<file path="config.mk">
export PLATFORM = asap7
export DESIGN_NAME = bus_ctrl_flat
export DESIGN_NICKNAME = d
export VERILOG_FILES = /design/src/rtl/bus_ctrl_if.sv /design/src/rtl/bus_ctrl.sv /design/src/flat_wrapper.sv
export SDC_FILE = /design/constraint.sdc
export NUM_CORES = 1
export LEC_CHECK = 0
export ABC_AREA = 1
export BUFFER_PORTS_ARGS = -buffer_cell BUFx2_ASAP7_75t_R
export CAP_MARGIN = 10
export CORE_MARGIN = 2
export CORE_UTILIZATION = 35
export CORNER = BC
export CTS_CLUSTER_DIAMETER = 20
export DETAILED_ROUTE_END_ITERATION = 12
export GPL_TIMING_DRIVEN = 0
export MAX_ROUTING_LAYER = M5
export PLACE_DENSITY = 0.53
export SETUP_SLACK_MARGIN = 10.0
export SYNTH_ARGS = -nofsm -noshare
export SYNTH_HDL_FRONTEND = slang
export SYNTH_SLANG_ARGS = --single-unit
</file>
<file path="constraint.sdc">
# times in ps, capacitances in fF
create_clock -name clk -period 240 [get_ports clk]
set_input_delay 36 -clock clk [delete_from_list [all_inputs] [get_ports clk]]
set_output_delay 36 -clock clk [all_outputs]
set_load 0.5 [all_outputs]
</file>
<file path="src/rtl/bus_ctrl_if.sv">
// Request/response bundle between the control unit and the bus transfer sequencer.
interface bus_ctrl_if;
  logic        req_valid;
  logic        req_ready;
  logic [4:0]  req_src;
  logic [4:0]  req_dst;
  logic [4:0]  read_en;
  logic [15:0] wr_en;
  logic        done;
  logic        err;
  logic        busy;

  // Control unit side: issues transfer requests, observes bus strobes.
  modport master (
    output req_valid, req_src, req_dst,
    input  req_ready, read_en, wr_en, done, err, busy
  );

  // Sequencer side.
  modport slave (
    input  req_valid, req_src, req_dst,
    output req_ready, read_en, wr_en, done, err, busy
  );
endinterface

</file>
<file path="src/rtl/bus_ctrl.sv">
// Transfer sequencer for the shared 24-bit datapath bus. Queues (src,dst)
// pairs, drives the bus source select, inserts settle cycles for memory
// sources and pulses a one-hot destination write strobe, one transfer at a time.
module bus_ctrl #(
  parameter int QDEPTH   = 4,
  parameter int MEM_WAIT = 1
) (
  input  logic       clk,
  input  logic       rst_n,
  bus_ctrl_if.slave  bus
);

  localparam int PW = (QDEPTH > 1) ? $clog2(QDEPTH) : 1;
  localparam int CW = $clog2(QDEPTH + 1);

  typedef enum logic [1:0] {IDLE, DRIVE, WRITE} state_t;

  logic [9:0]    fifo_mem [QDEPTH];
  logic [PW-1:0] wr_ptr;
  logic [PW-1:0] rd_ptr;
  logic [CW-1:0] count;
  logic          full;
  logic          empty;
  logic          push;
  logic          pop;

  logic [4:0]    head_src;
  logic [4:0]    head_dst;
  logic          head_legal;

  state_t        state;
  logic [2:0]    wait_cnt;
  logic [4:0]    dst_q;
  logic [4:0]    read_en_q;
  logic [15:0]   wr_en_q;
  logic          done_q;
  logic          err_q;

  // im (15) may be read but never written; 0 and 17..31 are not registers.
  function automatic logic is_legal(input logic [4:0] src, input logic [4:0] dst);
    logic src_ok;
    logic dst_ok;
    src_ok = (src >= 5'd1) && (src <= 5'd16);
    dst_ok = (dst >= 5'd1) && (dst <= 5'd16) && (dst != 5'd15);
    return src_ok && dst_ok;
  endfunction

  function automatic logic [15:0] dst_onehot(input logic [4:0] dst);
    logic [3:0] idx;
    idx = 4'(dst - 5'd1);
    return 16'd1 << idx;
  endfunction

  // Memory sources need extra cycles for the bus to settle.
  function automatic logic [2:0] settle_cycles(input logic [4:0] src);
    return (src >= 5'd15) ? 3'(MEM_WAIT) : 3'd0;
  endfunction

  assign full       = (count == CW'(QDEPTH));
  assign empty      = (count == '0);
  assign push       = bus.req_valid && !full;
  assign head_src   = fifo_mem[rd_ptr][9:5];
  assign head_dst   = fifo_mem[rd_ptr][4:0];
  assign head_legal = is_legal(head_src, head_dst);

  // The head is consumed only where the FSM can start (or reject) a transfer.
  assign pop = !empty && ((state == IDLE) || (state == WRITE));

  // FIFO payload storage; contents are meaningless while count says empty.
  always_ff @(posedge clk) begin
    if (push) fifo_mem[wr_ptr] <= {bus.req_src, bus.req_dst};
  end

  // FIFO pointers and occupancy; pointers wrap naturally at QDEPTH.
  always_ff @(posedge clk or negedge rst_n) begin
    if (!rst_n) begin
      wr_ptr <= '0;
      rd_ptr <= '0;
      count  <= '0;
    end else begin
      if (push) wr_ptr <= wr_ptr + PW'(1);
      if (pop)  rd_ptr <= rd_ptr + PW'(1);
      case ({push, pop})
        2'b10:   count <= count + CW'(1);
        2'b01:   count <= count - CW'(1);
        default: count <= count;
      endcase
    end
  end

  // Destination of the transfer currently owning the bus.
  always_ff @(posedge clk) begin
    if (pop && head_legal) dst_q <= head_dst;
  end

  // Transfer sequencer: IDLE -> DRIVE (settle) -> WRITE, chaining directly
  // from WRITE into the next DRIVE so the bus never idles between transfers.
  always_ff @(posedge clk or negedge rst_n) begin
    if (!rst_n) begin
      state     <= IDLE;
      wait_cnt  <= 3'd0;
      read_en_q <= 5'd0;
      wr_en_q   <= 16'd0;
      done_q    <= 1'b0;
      err_q     <= 1'b0;
    end else begin
      err_q <= 1'b0;
      case (state)
        IDLE: begin
          if (pop) begin
            if (head_legal) begin
              read_en_q <= head_src;
              wait_cnt  <= settle_cycles(head_src);
              state     <= DRIVE;
            end else begin
              err_q <= 1'b1;
            end
          end
        end
        DRIVE: begin
          if (wait_cnt != 3'd0) begin
            wait_cnt <= wait_cnt - 3'd1;
          end else begin
            wr_en_q <= dst_onehot(dst_q);
            done_q  <= 1'b1;
            state   <= WRITE;
          end
        end
        WRITE: begin
          wr_en_q <= 16'd0;
          done_q  <= 1'b0;
          if (pop && head_legal) begin
            read_en_q <= head_src;
            wait_cnt  <= settle_cycles(head_src);
            state     <= DRIVE;
          end else begin
            err_q     <= pop;
            read_en_q <= 5'd0;
            state     <= IDLE;
          end
        end
        default: begin
          read_en_q <= 5'd0;
          wr_en_q   <= 16'd0;
          done_q    <= 1'b0;
          state     <= IDLE;
        end
      endcase
    end
  end

  assign bus.req_ready = !full;
  assign bus.read_en   = read_en_q;
  assign bus.wr_en     = wr_en_q;
  assign bus.done      = done_q;
  assign bus.err       = err_q;
  assign bus.busy      = !empty || (state != IDLE);

endmodule

</file>
<file path="src/flat_wrapper.sv">
// flat-port wrapper written by rule: the top's interface ports become plain ports
module bus_ctrl_flat 
#(
  parameter int QDEPTH   = 4,
  parameter int MEM_WAIT = 1
)
  (clk, rst_n, bus_req_valid, bus_req_src, bus_req_dst, bus_req_ready, bus_read_en, bus_wr_en, bus_done, bus_err, bus_busy);
  bus_ctrl_if bus_i ();
  input  logic clk;
  input  logic rst_n;
  input wire logic [$bits(bus_i.req_valid)-1:0] bus_req_valid;
  input wire logic [$bits(bus_i.req_src)-1:0] bus_req_src;
  input wire logic [$bits(bus_i.req_dst)-1:0] bus_req_dst;
  output wire logic [$bits(bus_i.req_ready)-1:0] bus_req_ready;
  output wire logic [$bits(bus_i.read_en)-1:0] bus_read_en;
  output wire logic [$bits(bus_i.wr_en)-1:0] bus_wr_en;
  output wire logic [$bits(bus_i.done)-1:0] bus_done;
  output wire logic [$bits(bus_i.err)-1:0] bus_err;
  output wire logic [$bits(bus_i.busy)-1:0] bus_busy;
  assign bus_i.req_valid = bus_req_valid;
  assign bus_i.req_src = bus_req_src;
  assign bus_i.req_dst = bus_req_dst;
  assign bus_req_ready = bus_i.req_ready;
  assign bus_read_en = bus_i.read_en;
  assign bus_wr_en = bus_i.wr_en;
  assign bus_done = bus_i.done;
  assign bus_err = bus_i.err;
  assign bus_busy = bus_i.busy;
  bus_ctrl #(.QDEPTH(QDEPTH), .MEM_WAIT(MEM_WAIT)) u_core (.clk(clk), .rst_n(rst_n), .bus(bus_i));
endmodule
</file>
---- Word-level counts from Yosys, hierarchy flattened ----
Memories as Yosys holds them, arrays and structs flattened.
Index checks and enable logic that the tools add are counted.
cells by class
  eq/ne operators ......................... 11
  multipliers ............................. 0
  $add $sub $neg .......................... 6
  divide/modulo/power cells ............... 0
  bitwise operators ....................... 2
  reductions and logical operators ........ 21
  shifts and indexed selects .............. 1
  magnitude comparators ................... 5
  muxes and demuxes ....................... 26
operators with widths
  kind                  number
  $pmux 16 s2           1
  $mux 16               1
  $shl 1x4->16 const A  1
  $mux 5                3
  $pmux 5 s3            1
  $mux 3                4
  $ge 5x1->1 const B    2
  $le 5x5->1 const B    2
  $pmux 3 s3            1
  $mux 1                8
  $logic_and 1x1->1     7
  $mux 2                3
  $ne 2x1->1 const B    3
  $pmux 2 s3            1
  $pmux 3 s2            1
  $reduce_and 3->1      2
  $reduce_bool 3->1     2
  $sub 3x1->3 const B   2
  $ge 5x4->1 const B    1
  $ne 5x4->1 const B    1
  $reduce_and 5->1      1
  $add 2x1->2 const B   2
  $eq 2x1->1 const B    2
  $eq 2x2->1 const B    2
  other kinds (12)      18
storage, ports and cells
  register bits ........................... 39
  memories kept ........................... 1
  memory bits (writable) .................. 40
  logic and storage cells ................. 83
  bits in latches ......................... 0
  input bits .............................. 13
  ROM bits ................................ 0
  output and inout port bits .............. 25
memories
  name             words  width  read ports  clocked after Yosys merged registers in  wr ports  RTL line        text
  u_core.fifo_mem  4      10     1           0                                        1         bus_ctrl.sv:18  logic [9:0] fifo_mem [QDEPTH];

---- Longest topological paths before layout ----
Gate-level depths: netlist (run 1).
An unclocked memory read counts as a cell.
  depth in word-level cells ............... 8
  gate-level depth with buffers ........... 13
  gate-level depth less buffers ........... 10

---- Least setup slack after synthesis (run 1) ----
Ideal clock, no wire load.
  kind .................................... register to register
  from .................................... register u_core.rd_ptr[1]
  to ...................................... register u_core.read_en_q[0] (netlist: u_core.bus.read_en[0])
  stages on the path, launching flop included .. 12
  required time ........................... 224.7 ps
  arrival time ............................ 226.3 ps
  setup slack ............................. -1.5 ps
  clock period less this slack ............ 241.5 ps
  buffers on the path ..................... 2
  library setup time ...................... 15.3 ps
  cells stage by stage .................... DFFASRHQNx1 BUFx12f BUFx4f OAI21x1 NOR2x1 NOR2x2 NOR2x1 NAND2x2 XOR2x2 NAND3x2 NAND2x2 OAI21x1
on the way
  word-level cells in the longest chain between the ends .. 8
  elaborated cells on any way between the ends .. 17
  classes of those cells .................. 4 x order compare; 2 x eq/ne; 4 x mux; 6 x reduce/logical; 1 x memory
ends and longest elaborated chain
  what                                      RTL line         text
  start, declared                           bus_ctrl.sv:20   logic [PW-1:0] rd_ptr;
  start signal, assigned                    bus_ctrl.sv:82   if (pop) rd_ptr <= rd_ptr + PW'(1);
  $mem_v2 4x10 *                            n/a
  $ge 5x1->1 or $le 5x5->1 (tied branches)  bus_ctrl.sv:44   dst_ok = (dst >= 5'd1) && (dst <= 5'd16) && (dst != 5'd15);
  $logic_and 1x1->1 (2 in series)           bus_ctrl.sv:44
  $logic_and 1x1->1                         bus_ctrl.sv:45   return src_ok && dst_ok;
  $logic_and 1x1->1                         bus_ctrl.sv:132  if (pop && head_legal) begin
  $mux 5                                    bus_ctrl.sv:132
  $pmux 5 s3                                bus_ctrl.sv:108  case (state)
  end signal, assigned                      bus_ctrl.sv:112  read_en_q <= head_src;
  end signal, assigned                      bus_ctrl.sv:133  read_en_q <= head_src;
  end, declared                             bus_ctrl.sv:34   logic [4:0] read_en_q;
Every way passes the cells marked *; elsewhere a longest branch is shown, timed or not. The select of a mux whose other input is x is not followed.
A chain may end at the register's enable or synchronous reset.

---- Worst setup path after layout (run 1) ----
  from .................................... register u_core.rd_ptr[1]
  to ...................................... register u_core.wait_cnt[1]
on the way
  word-level cells in the longest chain between the ends .. 8
  elaborated cells on any way between the ends .. 14
  classes of those cells .................. 4 x order compare; 3 x eq/ne; 6 x reduce/logical; 1 x memory
ends and longest elaborated chain
  what                                      RTL line         text
  $mem_v2 4x10 *                            n/a
  $ge 5x1->1 or $le 5x5->1 (tied branches)  bus_ctrl.sv:44
  $logic_and 1x1->1 (2 in series)           bus_ctrl.sv:44
  $logic_and 1x1->1 *                       bus_ctrl.sv:45
  $logic_and 1x1->1                         bus_ctrl.sv:132
  $ne 2x2->1 (no source line)               n/a
  $reduce_and 5->1 (no source line) *       n/a
  end signal, assigned                      bus_ctrl.sv:113  wait_cnt <= settle_cycles(head_src);
  end signal, assigned                      bus_ctrl.sv:122  wait_cnt <= wait_cnt - 3'd1;
  end signal, assigned                      bus_ctrl.sv:134  wait_cnt <= settle_cycles(head_src);
  end, declared                             bus_ctrl.sv:32   logic [2:0] wait_cnt;
Every way passes the cells marked *; elsewhere a longest branch is shown, timed or not.

==> summary.md, run 1 <==
| Metric | Value |
|---|---|
| Via/cell ratio | `6.07` |
| M3 routed WL | `573 um` |
| Die Height | `17.0 um` |
| CP Max Fanout | `6` |
| CP Capture Type | `flip-flop` |
| Clock skew | `2.93 ps` |
| Setup TNS | `-29.9 ps` |
| Leakage | `40.3 nW` |
| Worst-Skew Late Latency | `48 ps` |
| Startpoint class of the critical path | `flip-flop` |
| Max_slew headroom | `62.8%` |
| Yosys cell types | `34` |
| Period minus WS final | `247 ps` |
| Post-synthesis sequential area ratio | `44.0%` |
| Arr. time, crit path | `282 ps` |
| Row Count | `47` |
| CTS Root Buffer Type | `BUFx4` |
| Failing checks | `negative setup slack` |
| Crit share post-route | `103%` |
| Mean Syn Cell Area | `0.142 um2` |
| Wire per inst | `1.89 um` |
| Async set or reset register ratio after synthesis | `44.3%` |
| Unrepaired setup endpoints after global routing | `yes` |
| Final net count | `535` |
| Min Hold Slack | `4.04 ps` |
| Grt ovf | `0` |
| M2 Wirelength | `504 um` |
| I/O Buffers | `37` |
| CTS Hold Bufs | `0` |
| WP data required | `275 ps` |
| CTS sink count | `79` |
| Fmax | `4050 MHz` |
| Global Route Usage Sum | `6.71%` |
| Cell area after synthesis | `59.3 um2` |
| Setup CP Type | `reg -> reg` |
| Number of global-route vias before repair | `3579` |
| Filler cells | `862` |
| Final Hold Vio Count | `0` |
| N_diodes | `0` |
| M4 WL post-DR | `67 um` |
| Setup Viol. Count Final | `9` |
| Max_cap viols | `0` |
| Primary FF master, synth | `DFFHQNx1` |
| Pwr/cell area | `47200 nW/um2` |
| Pwr Total | `0.00338 W` |
| Ys Warns | `1` |
| Die width | `17.0 um` |
| Total number of vias | `3768` |
| Final WS setup | `-7.05 ps` |
| Footprint of the multi-input gates | `29.8 um2` |
| Peak VDD IR | `8860 uV` |
| Design area | `71.6 um2` |
| GPL Wtd Cong | `0.598` |
| Detailed Route Iter0 Violations | `35` |
| Clk pin slew, worst setup/hold paths | `19 ps` |
| DP HPWL | `832 um` |
| Post-DP Area | `66.6 um2` |
| Drt first pass iters | `2` |
| CTS Buf Count | `9` |
| Wirelength, routed | `1180 um` |
| Core area | `164 um2` |
| Mapped Cells | `418` |
| Share of layout cells above drive strength 1 | `38.1%` |
| ANT nets after route | `0` |
| Yosys reg bits | `79` |
| Initial core utilization | `36.0%` |
| Die ar. | `289 um2` |
| Min-Delay Path Class | `in -> reg` |
| Global-route wire length before repair | `1850 um` |
| Worst slew pin tran | `119 ps` |
| Post-route DRC violation count | `0` |
| Ports | `38` |
| Final slew viol count | `0` |
| Storage element area | `26.1 um2` |
| Largest net degree at the start of global routing | `36` |
| Layout overhead on the synthesized area | `20.8%` |
| CTS Buffer Depth | `2` |
| CTS tree | `done` |
| Status | `finished, violations left` |
| Number of H-tree levels | `3` |
[what timing repair did]
item / CTS / global route
setup buffers: 15 / 5
pin swaps: 19 / 2
cloned: 1 / 1
setup endpoints to repair: 13 / 13
resized for setup: 15 / 5
[worst paths after layout]
path                                            start                     to  slack [ps]  cells after the start
worst max-delay path                 u_core.rd_ptr[1]     u_core.wait_cnt[1]          -7                     13
worst min-delay path                   bus_req_dst[4]  u_core.fifo_mem[1][4]           4                      2
worst max register to register       u_core.rd_ptr[1]     u_core.wait_cnt[1]          -7                     13
worst min register to register  u_core.bus.read_en[2]  u_core.bus.read_en[2]          38                      1
max in group asynchronous                       rst_n   u_core.bus.wr_en[13]         209                      1
min in group asynchronous                       rst_n     u_core.wait_cnt[1]           7                      1
[per-layer routing]
layer,vias up,global-route usage (%),share of wire [%]
M1,1516,-,-
M2,2124,11.6,43
M3,104,10.2,49
M4,24,1.69,5.7
M5,0,1.60,2.5
M6,0,-,0
M7,-,-,0
[power by group]
| group | leakage (nW) | total, W | switching [W] | internal, W |
|---|---|---|---|---|
| combinational | 28.7 | 0.00204 | 0.00110 | 0.000943 |
| sequential | 10.1 | 0.000976 | 0.000167 | 0.000809 |
| clock | 1.58 | 0.000364 | 0.000182 | 0.000182 |
| total | 40.3 | 0.00338 | 0.00144 | 0.00193 |
[synthesized netlist by cell type (all sizes together) (2+ instances only)]
cell / number / share of area, %
NAND2: 66 / 11
OAI21: 31 / 6.1
AOI21: 2 / 0.39
NOR2: 64 / 11
XOR2: 7 / 1.9
AO21: 7 / 1.0
AO32: 16 / 3.1
INV: 50 / 3.8
AND3: 4 / 0.59
AND2: 12 / 1.9
DFFHQN: 44 / 22
DFFASRHQN: 35 / 22
OA21: 44 / 7.6
OAI22: 4 / 0.98
BUF: 18 / 3.4
NAND3: 6 / 1.8
XNOR2: 2 / 0.54
[registers in the layout, indices dropped and copies added, names as in the netlist, 2 cells and up]
| register | cells |
|---|---|
| u_core.state | 2 |
| u_core.fifo_mem | 40 |
| u_core.rd_ptr | 2 |
| u_core.bus.wr_en | 16 |
| u_core.bus.read_en | 5 |
| u_core.wr_ptr | 2 |
| u_core.count | 3 |
| u_core.wait_cnt | 3 |
| u_core.dst_q | 4 |
[stage by stage]
stage | setup slack, ps | util (%) | instances
2_1_floorplan | 3.42 | - | 452
3_3_place_gp | -16.1 | 40.5 | 583
3_5_place_dp | -16.9 | 40.5 | 583
4_1_cts | -5.13 | 43.0 | 615
5_1_grt | -15.3 | 43.5 | 621
6_report | -7.05 | 43.5 | 621
[cell usage in the layout (no fill, tap or decap), types with 19 or more instances in the layout]
| cell type | Yosys | routed |
|---|---|---|
| BUFx3 | 2 | 19 |
| INVx1 | 48 | 47 |
| OAI21x1 | 31 | 31 |
| DFFASRHQNx1 | 35 | 35 |
| OA21x2 | 44 | 44 |
| TIEHIx1 | 1 | 35 |
| NOR2x2 | 12 | 25 |
| BUFx2 | 11 | 48 |
| DFFHQNx1 | 44 | 44 |
| NAND2x1 | 57 | 54 |
| NOR2x1 | 52 | 39 |
[worst max-delay path, stage by stage, from the launching register on]
cell	delay, ps
DFFASRHQNx1	45
BUFx12	21
INVx8	8
BUFx12f	16
NOR2x1	9
NOR2x1	12
NOR2x2	12
NOR2x2	11
NAND2x2	12
XOR2x2	23
NAND3x2	21
BUFx6f	19
NAND3x1	7
NAND2x1	8
[kinds of logic after synthesis]
group	synth area share, %
xor+xnor	2.46
simple gates	26.2
other cells	0.0738
compound gates	20.0
buf+inv	7.26
flops	44.0
[area by class of cell]
cell class / instances / area share (%)
clock inverters: 3 / 0.387
well taps: 94 / 3.83
flip-flops and latches: 79 / 36.5
multi-input cells: 270 / 41.6
clock buffers: 13 / 2.34
tie cells: 35 / 2.14
inverters: 50 / 3.26
repair buffers: 59 / 6.95
plain buffers: 18 / 3.04
Power figures use the tool's default switching activity.
==> run 2: changes to the inputs <==
Settings changed: ABC_AREA 1 to 0, CELL_PAD_IN_SITES_DETAIL_PLACEMENT from default to 1, CELL_PAD_IN_SITES_GLOBAL_PLACEMENT from default to 2, PLACE_DENSITY 0.53 to 0.73.
==> run 2 against run 1 <==
Net effect:
- the flow still finishes with violations (negative setup slack)
- routed wire length down 3.6%
- register-to-register slack worse by 14 ps
- clock skew is 1.1 ps higher
- area after synthesis fell by 7.1%
- highest routed layer unchanged
- cell area fell by 7.8%
==> summary.md, run 2 <==
| Metric | Value |
|---|---|
| Startpoint class of the critical path | `flip-flop` |
| Number of H-tree levels | `3` |
| Min Hold Slack | `2.48 ps` |
| Cell area after synthesis | `55.1 um2` |
| Worst-Skew Late Latency | `49 ps` |
| CP delay by family, top | `simple AND/OR/NAND/NOR gates` |
| Gate power share | `56.9%` |
| NetSw | `0.00121 W` |
| Die ar. | `274 um2` |
| Hold depth | `2` |
| Async set or reset register ratio after synthesis | `44.3%` |
| Failing checks | `negative setup slack` |
| R2r startpoint | `u_core.rd_ptr[1]` |
| Unrepaired setup endpoints after global routing | `yes` |
| Storage element area | `26.1 um2` |
| Final slew viol count | `0` |
| Primary FF master, synth | `DFFHQNx1` |
| Pwr/cell area | `48600 nW/um2` |
| WP depth | `10` |
| Sum of buffers and inverters on the critical path | `3` |
| ANT nets after route | `0` |
| CP Capture Type | `flip-flop` |
| Post-route DRC violation count | `0` |
| Clock skew | `3.99 ps` |
| Crit share post-route | `109%` |
| Crit-path slowest cell | `DFFASRHQNx1` |
| Die width | `16.5 um` |
| Largest net degree at the start of global routing | `36` |
| Core area | `152 um2` |
| Fin cells | `597` |
| Yosys reg bits | `79` |
| Clk pin slew, worst setup/hold paths | `20 ps` |
| Setup CP Type | `reg -> reg` |
| Period minus WS final | `261 ps` |
| Grt ovf | `0` |
| Row Count | `45` |
| Via/cell ratio | `6.10` |
| CTS sink count | `79` |
| Hold Crit Start | `bus_req_src[3]` |
| Max reg flops | `40` |
| Status | `finished, violations left` |
| Final Hold Vio Count | `0` |
| Most common cell in the netlist | `INVx1` |
| Leakage | `35.3 nW` |
| Most common cell after layout, fill and taps aside | `INVx1` |
| Max_cap viols | `0` |
| Mean Syn Cell Area | `0.137 um2` |
| Hold Path Sink | `u_core.fifo_mem[1][8]` |
| Sequential fraction of design power | `31.7%` |
| R2R setup slack | `-21 ps` |
| Layout overhead on the synthesized area | `19.9%` |
| DP HPWL | `821 um` |
| Synth top area cells | `DFFASRHQNx1, DFFHQNx1, AO21x1` |
| WP data required | `275 ps` |
| Pwr Total | `0.00321 W` |
| CTS Buf Count | `9` |
| Crit-path max cell delay | `44 ps` |
| Most instantiated cells after synthesis | `INVx1, AO21x1, NOR2x1` |
| Peak VDD IR | `7340 uV` |
| Reg2reg path depth | `10` |
| GPL Wtd Cong | `0.571` |
| I/O Buffers | `37` |
| Cell accounting for the most synthesized area | `DFFASRHQNx1` |
| Clk pwr share | `11.4%` |
| CTS Root Buffer Type | `BUFx4` |
| Ys Warns | `1` |
| Drt first pass iters | `4` |
| CP Max Fanout | `7` |
| Total number of vias | `3641` |
| Fmax | `3840 MHz` |
| Mapped Cells | `402` |
| Inst Count DP | `563` |
| Number of global-route vias before repair | `3534` |
| Min-Delay Path Class | `in -> reg` |
| Area share of the largest cell type after synthesis | `24.1%` |
| Arr. time, crit path | `296 ps` |
| Initial core utilization | `36.3%` |
| Worst path cell trace | `BUFx6f, BUFx12f, NAND2x1, OA211x2, OR4x1, OR4x1, NAND3x2, BUFx6f, OA31x2, OA21x2` |
| Share of layout cells above drive strength 1 | `31.8%` |
| Final WS setup | `-20.6 ps` |
| Global Route Usage Sum | `6.55%` |
| CTS Buffer Depth | `2` |
| Global-route wire length before repair | `1740 um` |
| Most flops, register | `u_core.fifo_mem` |
| Most frequent cells in the layout | `INVx1, AO21x1, BUFx2, NOR2x1, DFFHQNx1` |
| Final net count | `515` |
| CTS tree | `done` |
| Worst flop-to-flop path endpoint | `u_core.wait_cnt[0]` |
| Post-synthesis sequential area ratio | `47.4%` |
| Max_slew headroom | `64.9%` |
| Internal power | `0.00199 W` |
| Filler cells | `992` |
| Yosys cell types | `33` |
| Ports | `38` |
| Wirelength, routed | `1130 um` |
| Wire per inst | `1.90 um` |
| N_diodes | `0` |
| Footprint of the multi-input gates | `24.6 um2` |
| Setup Viol. Count Final | `14` |
| Net Sw Frac | `37.9%` |
| Die Height | `16.5 um` |
| Worst slew pin tran | `112 ps` |
| Detailed Route Iter0 Violations | `74` |
| Pre-CTS setup slack | `-35.0 ps` |
## run 2: cell types whose count changed after synthesis, moves of 9 or more
cell     delta
AO21x1     +47
INVx1      +11
NAND2x1    -33
NAND2x2     -9
NOR2x2     -11
OA211x2    +24
OA21x2     -36
OAI21x1    -24
OR2x2       +9
OR3x1      +10
## run 2: area by class of cell
cell class / instances / area share (%)
flip-flops and latches: 79 / 39.5
multi-input cells: 242 / 37.2
repair buffers: 55 / 6.65
well taps: 90 / 3.98
inverters: 59 / 3.91
plain buffers: 21 / 3.45
clock buffers: 11 / 2.41
tie cells: 35 / 2.32
clock inverters: 5 / 0.530
## run 2: cell families after synthesis
| kind of cell | Yosys count | share of synthesized area, % |
|---|---|---|
| AO/OA/AOI/OAI | 119 | 23.0 |
| XOR/XNOR | 7 | 2.04 |
| buffers and inverters | 80 | 8.26 |
| flip-flops | 79 | 47.4 |
| other | 1 | 0.0794 |
| AND/OR/NAND/NOR | 116 | 19.3 |
## run 2: how the worst max path moves through the flow
stage                      from  slack (ps)                 end
3_3_place_gp   u_core.rd_ptr[0]         -34  u_core.wait_cnt[0]
6_report       u_core.rd_ptr[1]         -21  u_core.wait_cnt[0]
3_5_place_dp   u_core.rd_ptr[0]         -35  u_core.wait_cnt[0]
5_1_grt        u_core.rd_ptr[1]         -25  u_core.wait_cnt[0]
4_1_cts        u_core.rd_ptr[1]         -21  u_core.wait_cnt[0]
2_1_floorplan  u_core.rd_ptr[1]         -17  u_core.wait_cnt[0]
## run 2: through the flow
step	TNS, ps	instance area (um2)	util (%)
after floorplan	-94.4	56.7	-
after global placement	-310	62.1	41.0
after detailed placement	-318	62.1	41.0
after CTS	-227	65.4	43.1
after global routing	-291	66.0	43.5
final	-217	66.0	43.5
## run 2: layer usage
layer | share of wire [%] | routed length, um | up-vias | GRT usage [%]
M4 | 5.8 | 66 | 25 | 2.01
M7 | 0 | 0 | - | -
M3 | 50 | 570 | 101 | 10.3
M5 | 3.1 | 35 | 0 | 1.77
M6 | 0 | 0 | 0 | -
M1 | - | - | 1498 | -
M2 | 41 | 460 | 2017 | 10.4
## run 2: power groups by stage
stage	combinational, W	sequential [W]	clock (W)
after floorplan	0.00142	0.00102	0
after detailed placement	0.00164	0.00103	0
after global routing	0.00192	0.00103	0.000387
after global placement	0.00163	0.00103	0
final	0.00182	0.00102	0.000366
after CTS	0.00182	0.00102	0.000374
## run 2: timing repair
action,4_1_cts,5_1_grt
cloned,4,0
resized for setup,10,5
setup buffers,9,2
endpoints found under the setup margin,14,14
hold buffers,0,3
endpoints found under the hold margin,0,6
pin swaps,9,7
## run 2: worst register-to-register path: cells and delay by family (launching register included)
kind | cells | stage delay [ps]
flops | 1 | 44
compound gates | 3 | 62
buf+inv | 3 | 52
simple gates | 4 | 91
==> run 3: changes to the inputs <==
Settings changed: CORE_UTILIZATION 35 to 36, PLACE_DENSITY 0.73 to 0.75.
==> run 3 against run 2 <==
Net effect:
- the run still ends with negative setup slack unresolved
- critical endpoint unchanged
- non-clock buffer count is 3 lower
- utilization is 0.53 points higher
- count of clock-buffer cells in the layout is 3 higher
- maximum frequency is 0.17% lower
- cell count is 0.34% lower
- register-to-register slack hardly changed
- clock skew is 0.69 ps lower
- combinational power is 4% higher
- critical path type unchanged
- die area is 2.1% lower
- worst setup slack worse by 0.44 ps
- cell area hardly changed
- via count is 0.27% higher
==> summary.md, run 3 (same netlist as run 2, synthesis figures left out) <==
| Metric | Value |
|---|---|
| Status | `finished, violations left` |
| Failing checks | `negative setup slack` |
| Share of layout cells above drive strength 1 | `31.3%` |
| Setup Viol. Count Final | `14` |
| Initial core utilization | `36.8%` |
| N_diodes | `0` |
| WP data required | `275 ps` |
| Most common cell after layout, fill and taps aside | `INVx1` |
| CTS Buffer Depth | `2` |
| Most flops, register | `u_core.fifo_mem` |
| CP Max Fanout | `7` |
| ANT nets after route | `0` |
| Unrepaired setup endpoints after global routing | `yes` |
| CTS Root Buffer Type | `BUFx4` |
| Setup CP Type | `reg -> reg` |
| Wire per inst | `1.91 um` |
| Number of global-route vias before repair | `3528` |
| Setup TNS | `-205 ps` |
| Die width | `16.4 um` |
| I/O Buffers | `37` |
| Min-Delay Path Class | `in -> reg` |
| Grt ovf | `0` |
| Final WS setup | `-21.1 ps` |
| Pwr Total | `0.00325 W` |
| Die Height | `16.4 um` |
| Pwr/cell area | `49200 nW/um2` |
| Filler cells | `961` |
| Worst-Skew Late Latency | `48 ps` |
| Largest net degree at the start of global routing | `36` |
| Clock skew | `3.30 ps` |
| Period minus WS final | `261 ps` |
| Min Hold Slack | `3.44 ps` |
| Final Hold Vio Count | `0` |
| Wirelength, routed | `1130 um` |
| Detailed Route Iter0 Violations | `96` |
| Core area | `150 um2` |
| Drt first pass iters | `4` |
| Via/cell ratio | `6.14` |
| Worst slew pin tran | `113 ps` |
| Layout overhead on the synthesized area | `19.8%` |
| DP HPWL | `819 um` |
| Crit share post-route | `109%` |
| Die ar. | `268 um2` |
| Max reg flops | `40` |
| Max_slew headroom | `64.8%` |
| Total number of vias | `3651` |
| Row Count | `45` |
| CTS Buf Count | `9` |
| Global Route Usage Sum | `6.92%` |
| Peak VDD IR | `8630 uV` |
| Post-route DRC violation count | `0` |
| Arr. time, crit path | `296 ps` |
| Startpoint class of the critical path | `flip-flop` |
| Max_cap viols | `0` |
| Pre-CTS setup slack | `-34.0 ps` |
| CP Capture Type | `flip-flop` |
| Clk pin slew, worst setup/hold paths | `18 ps` |
| Number of H-tree levels | `3` |
| Final net count | `513` |
| Fmax | `3830 MHz` |
| CTS sink count | `79` |
| Ports | `38` |
| Final slew viol count | `0` |
| Leakage | `35.3 nW` |
| CTS tree | `done` |
| GPL Wtd Cong | `0.560` |
| Global-route wire length before repair | `1780 um` |
| Most frequent cells in the layout | `INVx1, AO21x1, BUFx2, NOR2x1, DFFHQNx1` |
run 3: layout make-up:
| type | count | area, um2 | share of cell area, % |
|---|---|---|---|
| Clock buffer | 14 | 1.62 | 2.45 |
| Timing Repair Buffer | 52 | 4.42 | 6.70 |
| Clock inverter | 2 | 0.146 | 0.221 |
| Inverter | 59 | 2.58 | 3.91 |
| Tap cell | 90 | 2.62 | 3.98 |
| Tie cell | 35 | 1.53 | 2.32 |
| Buffer | 21 | 2.27 | 3.45 |
| Multi-Input combinational cell | 243 | 24.6 | 37.4 |
| Sequential cell | 79 | 26.1 | 39.6 |
run 3: metal layers:
metal | GRT usage [%] | routed length (um) | vias to the layer above
M1 | - | - | 1495
M2 | 11.2 | 453 | 2020
M3 | 10.8 | 567 | 108
M4 | 1.81 | 70 | 28
M5 | 2.10 | 42 | 0
M6 | - | 0 | 0
M7 | - | 0 | -
run 3: path summary, 6_finish.rpt:
| kind | cells after the start | endpoint | startpoint | slack (ps) |
|---|---|---|---|---|
| min in group asynchronous | 1 | u_core.bus.wr_en[6] | rst_n | 6 |
| min reg2reg | 1 | u_core.bus.wr_en[2] | u_core.bus.wr_en[2] | 39 |
| max reg2reg | 10 | u_core.wait_cnt[0] | u_core.rd_ptr[1] | -21 |
| min | 2 | u_core.fifo_mem[3][2] | bus_req_dst[2] | 3 |
| max in group asynchronous | 1 | u_core.bus.read_en[0] | rst_n | 210 |
| max | 10 | u_core.wait_cnt[0] | u_core.rd_ptr[1] | -21 |
run 3: metrics by stage:
step / instances / util, % / cell area (um2)
floorplan: 436 / - / 56.7
global placement: 563 / 41.5 / 62.1
detailed placement: 563 / 41.5 / 62.1
CTS: 590 / 43.6 / 65.2
global route: 595 / 44.1 / 65.9
finish: 595 / 44.1 / 65.9
run 3: critical path: stages (launching register included):
cell and delay [ps]:
DFFASRHQNx1 44, BUFx6f 19, BUFx12f 15, NAND2x2 5, OA211x2 29, OR4x1 27
OR4x1 33, NAND3x2 20, BUFx6f 17, OA31x2 18, OA21x2 16
run 3: power breakdown:
| part | internal (W) | total [W] | switching, W |
|---|---|---|---|
| registers | 0.000846 | 0.00102 | 0.000170 |
| logic | 0.00101 | 0.00189 | 0.000886 |
| clock network | 0.000164 | 0.000336 | 0.000173 |
| total | 0.00202 | 0.00325 | 0.00123 |
run 3: timing repair:
item | in CTS | in global routing
setup buffers | 7 | 3
hold buffers | 0 | 1
setup endpoints to repair | 14 | 14
cloned | 4 | 1
pin swaps | 14 | 10
endpoints found under the hold margin | 0 | 1
resized for setup | 14 | 6
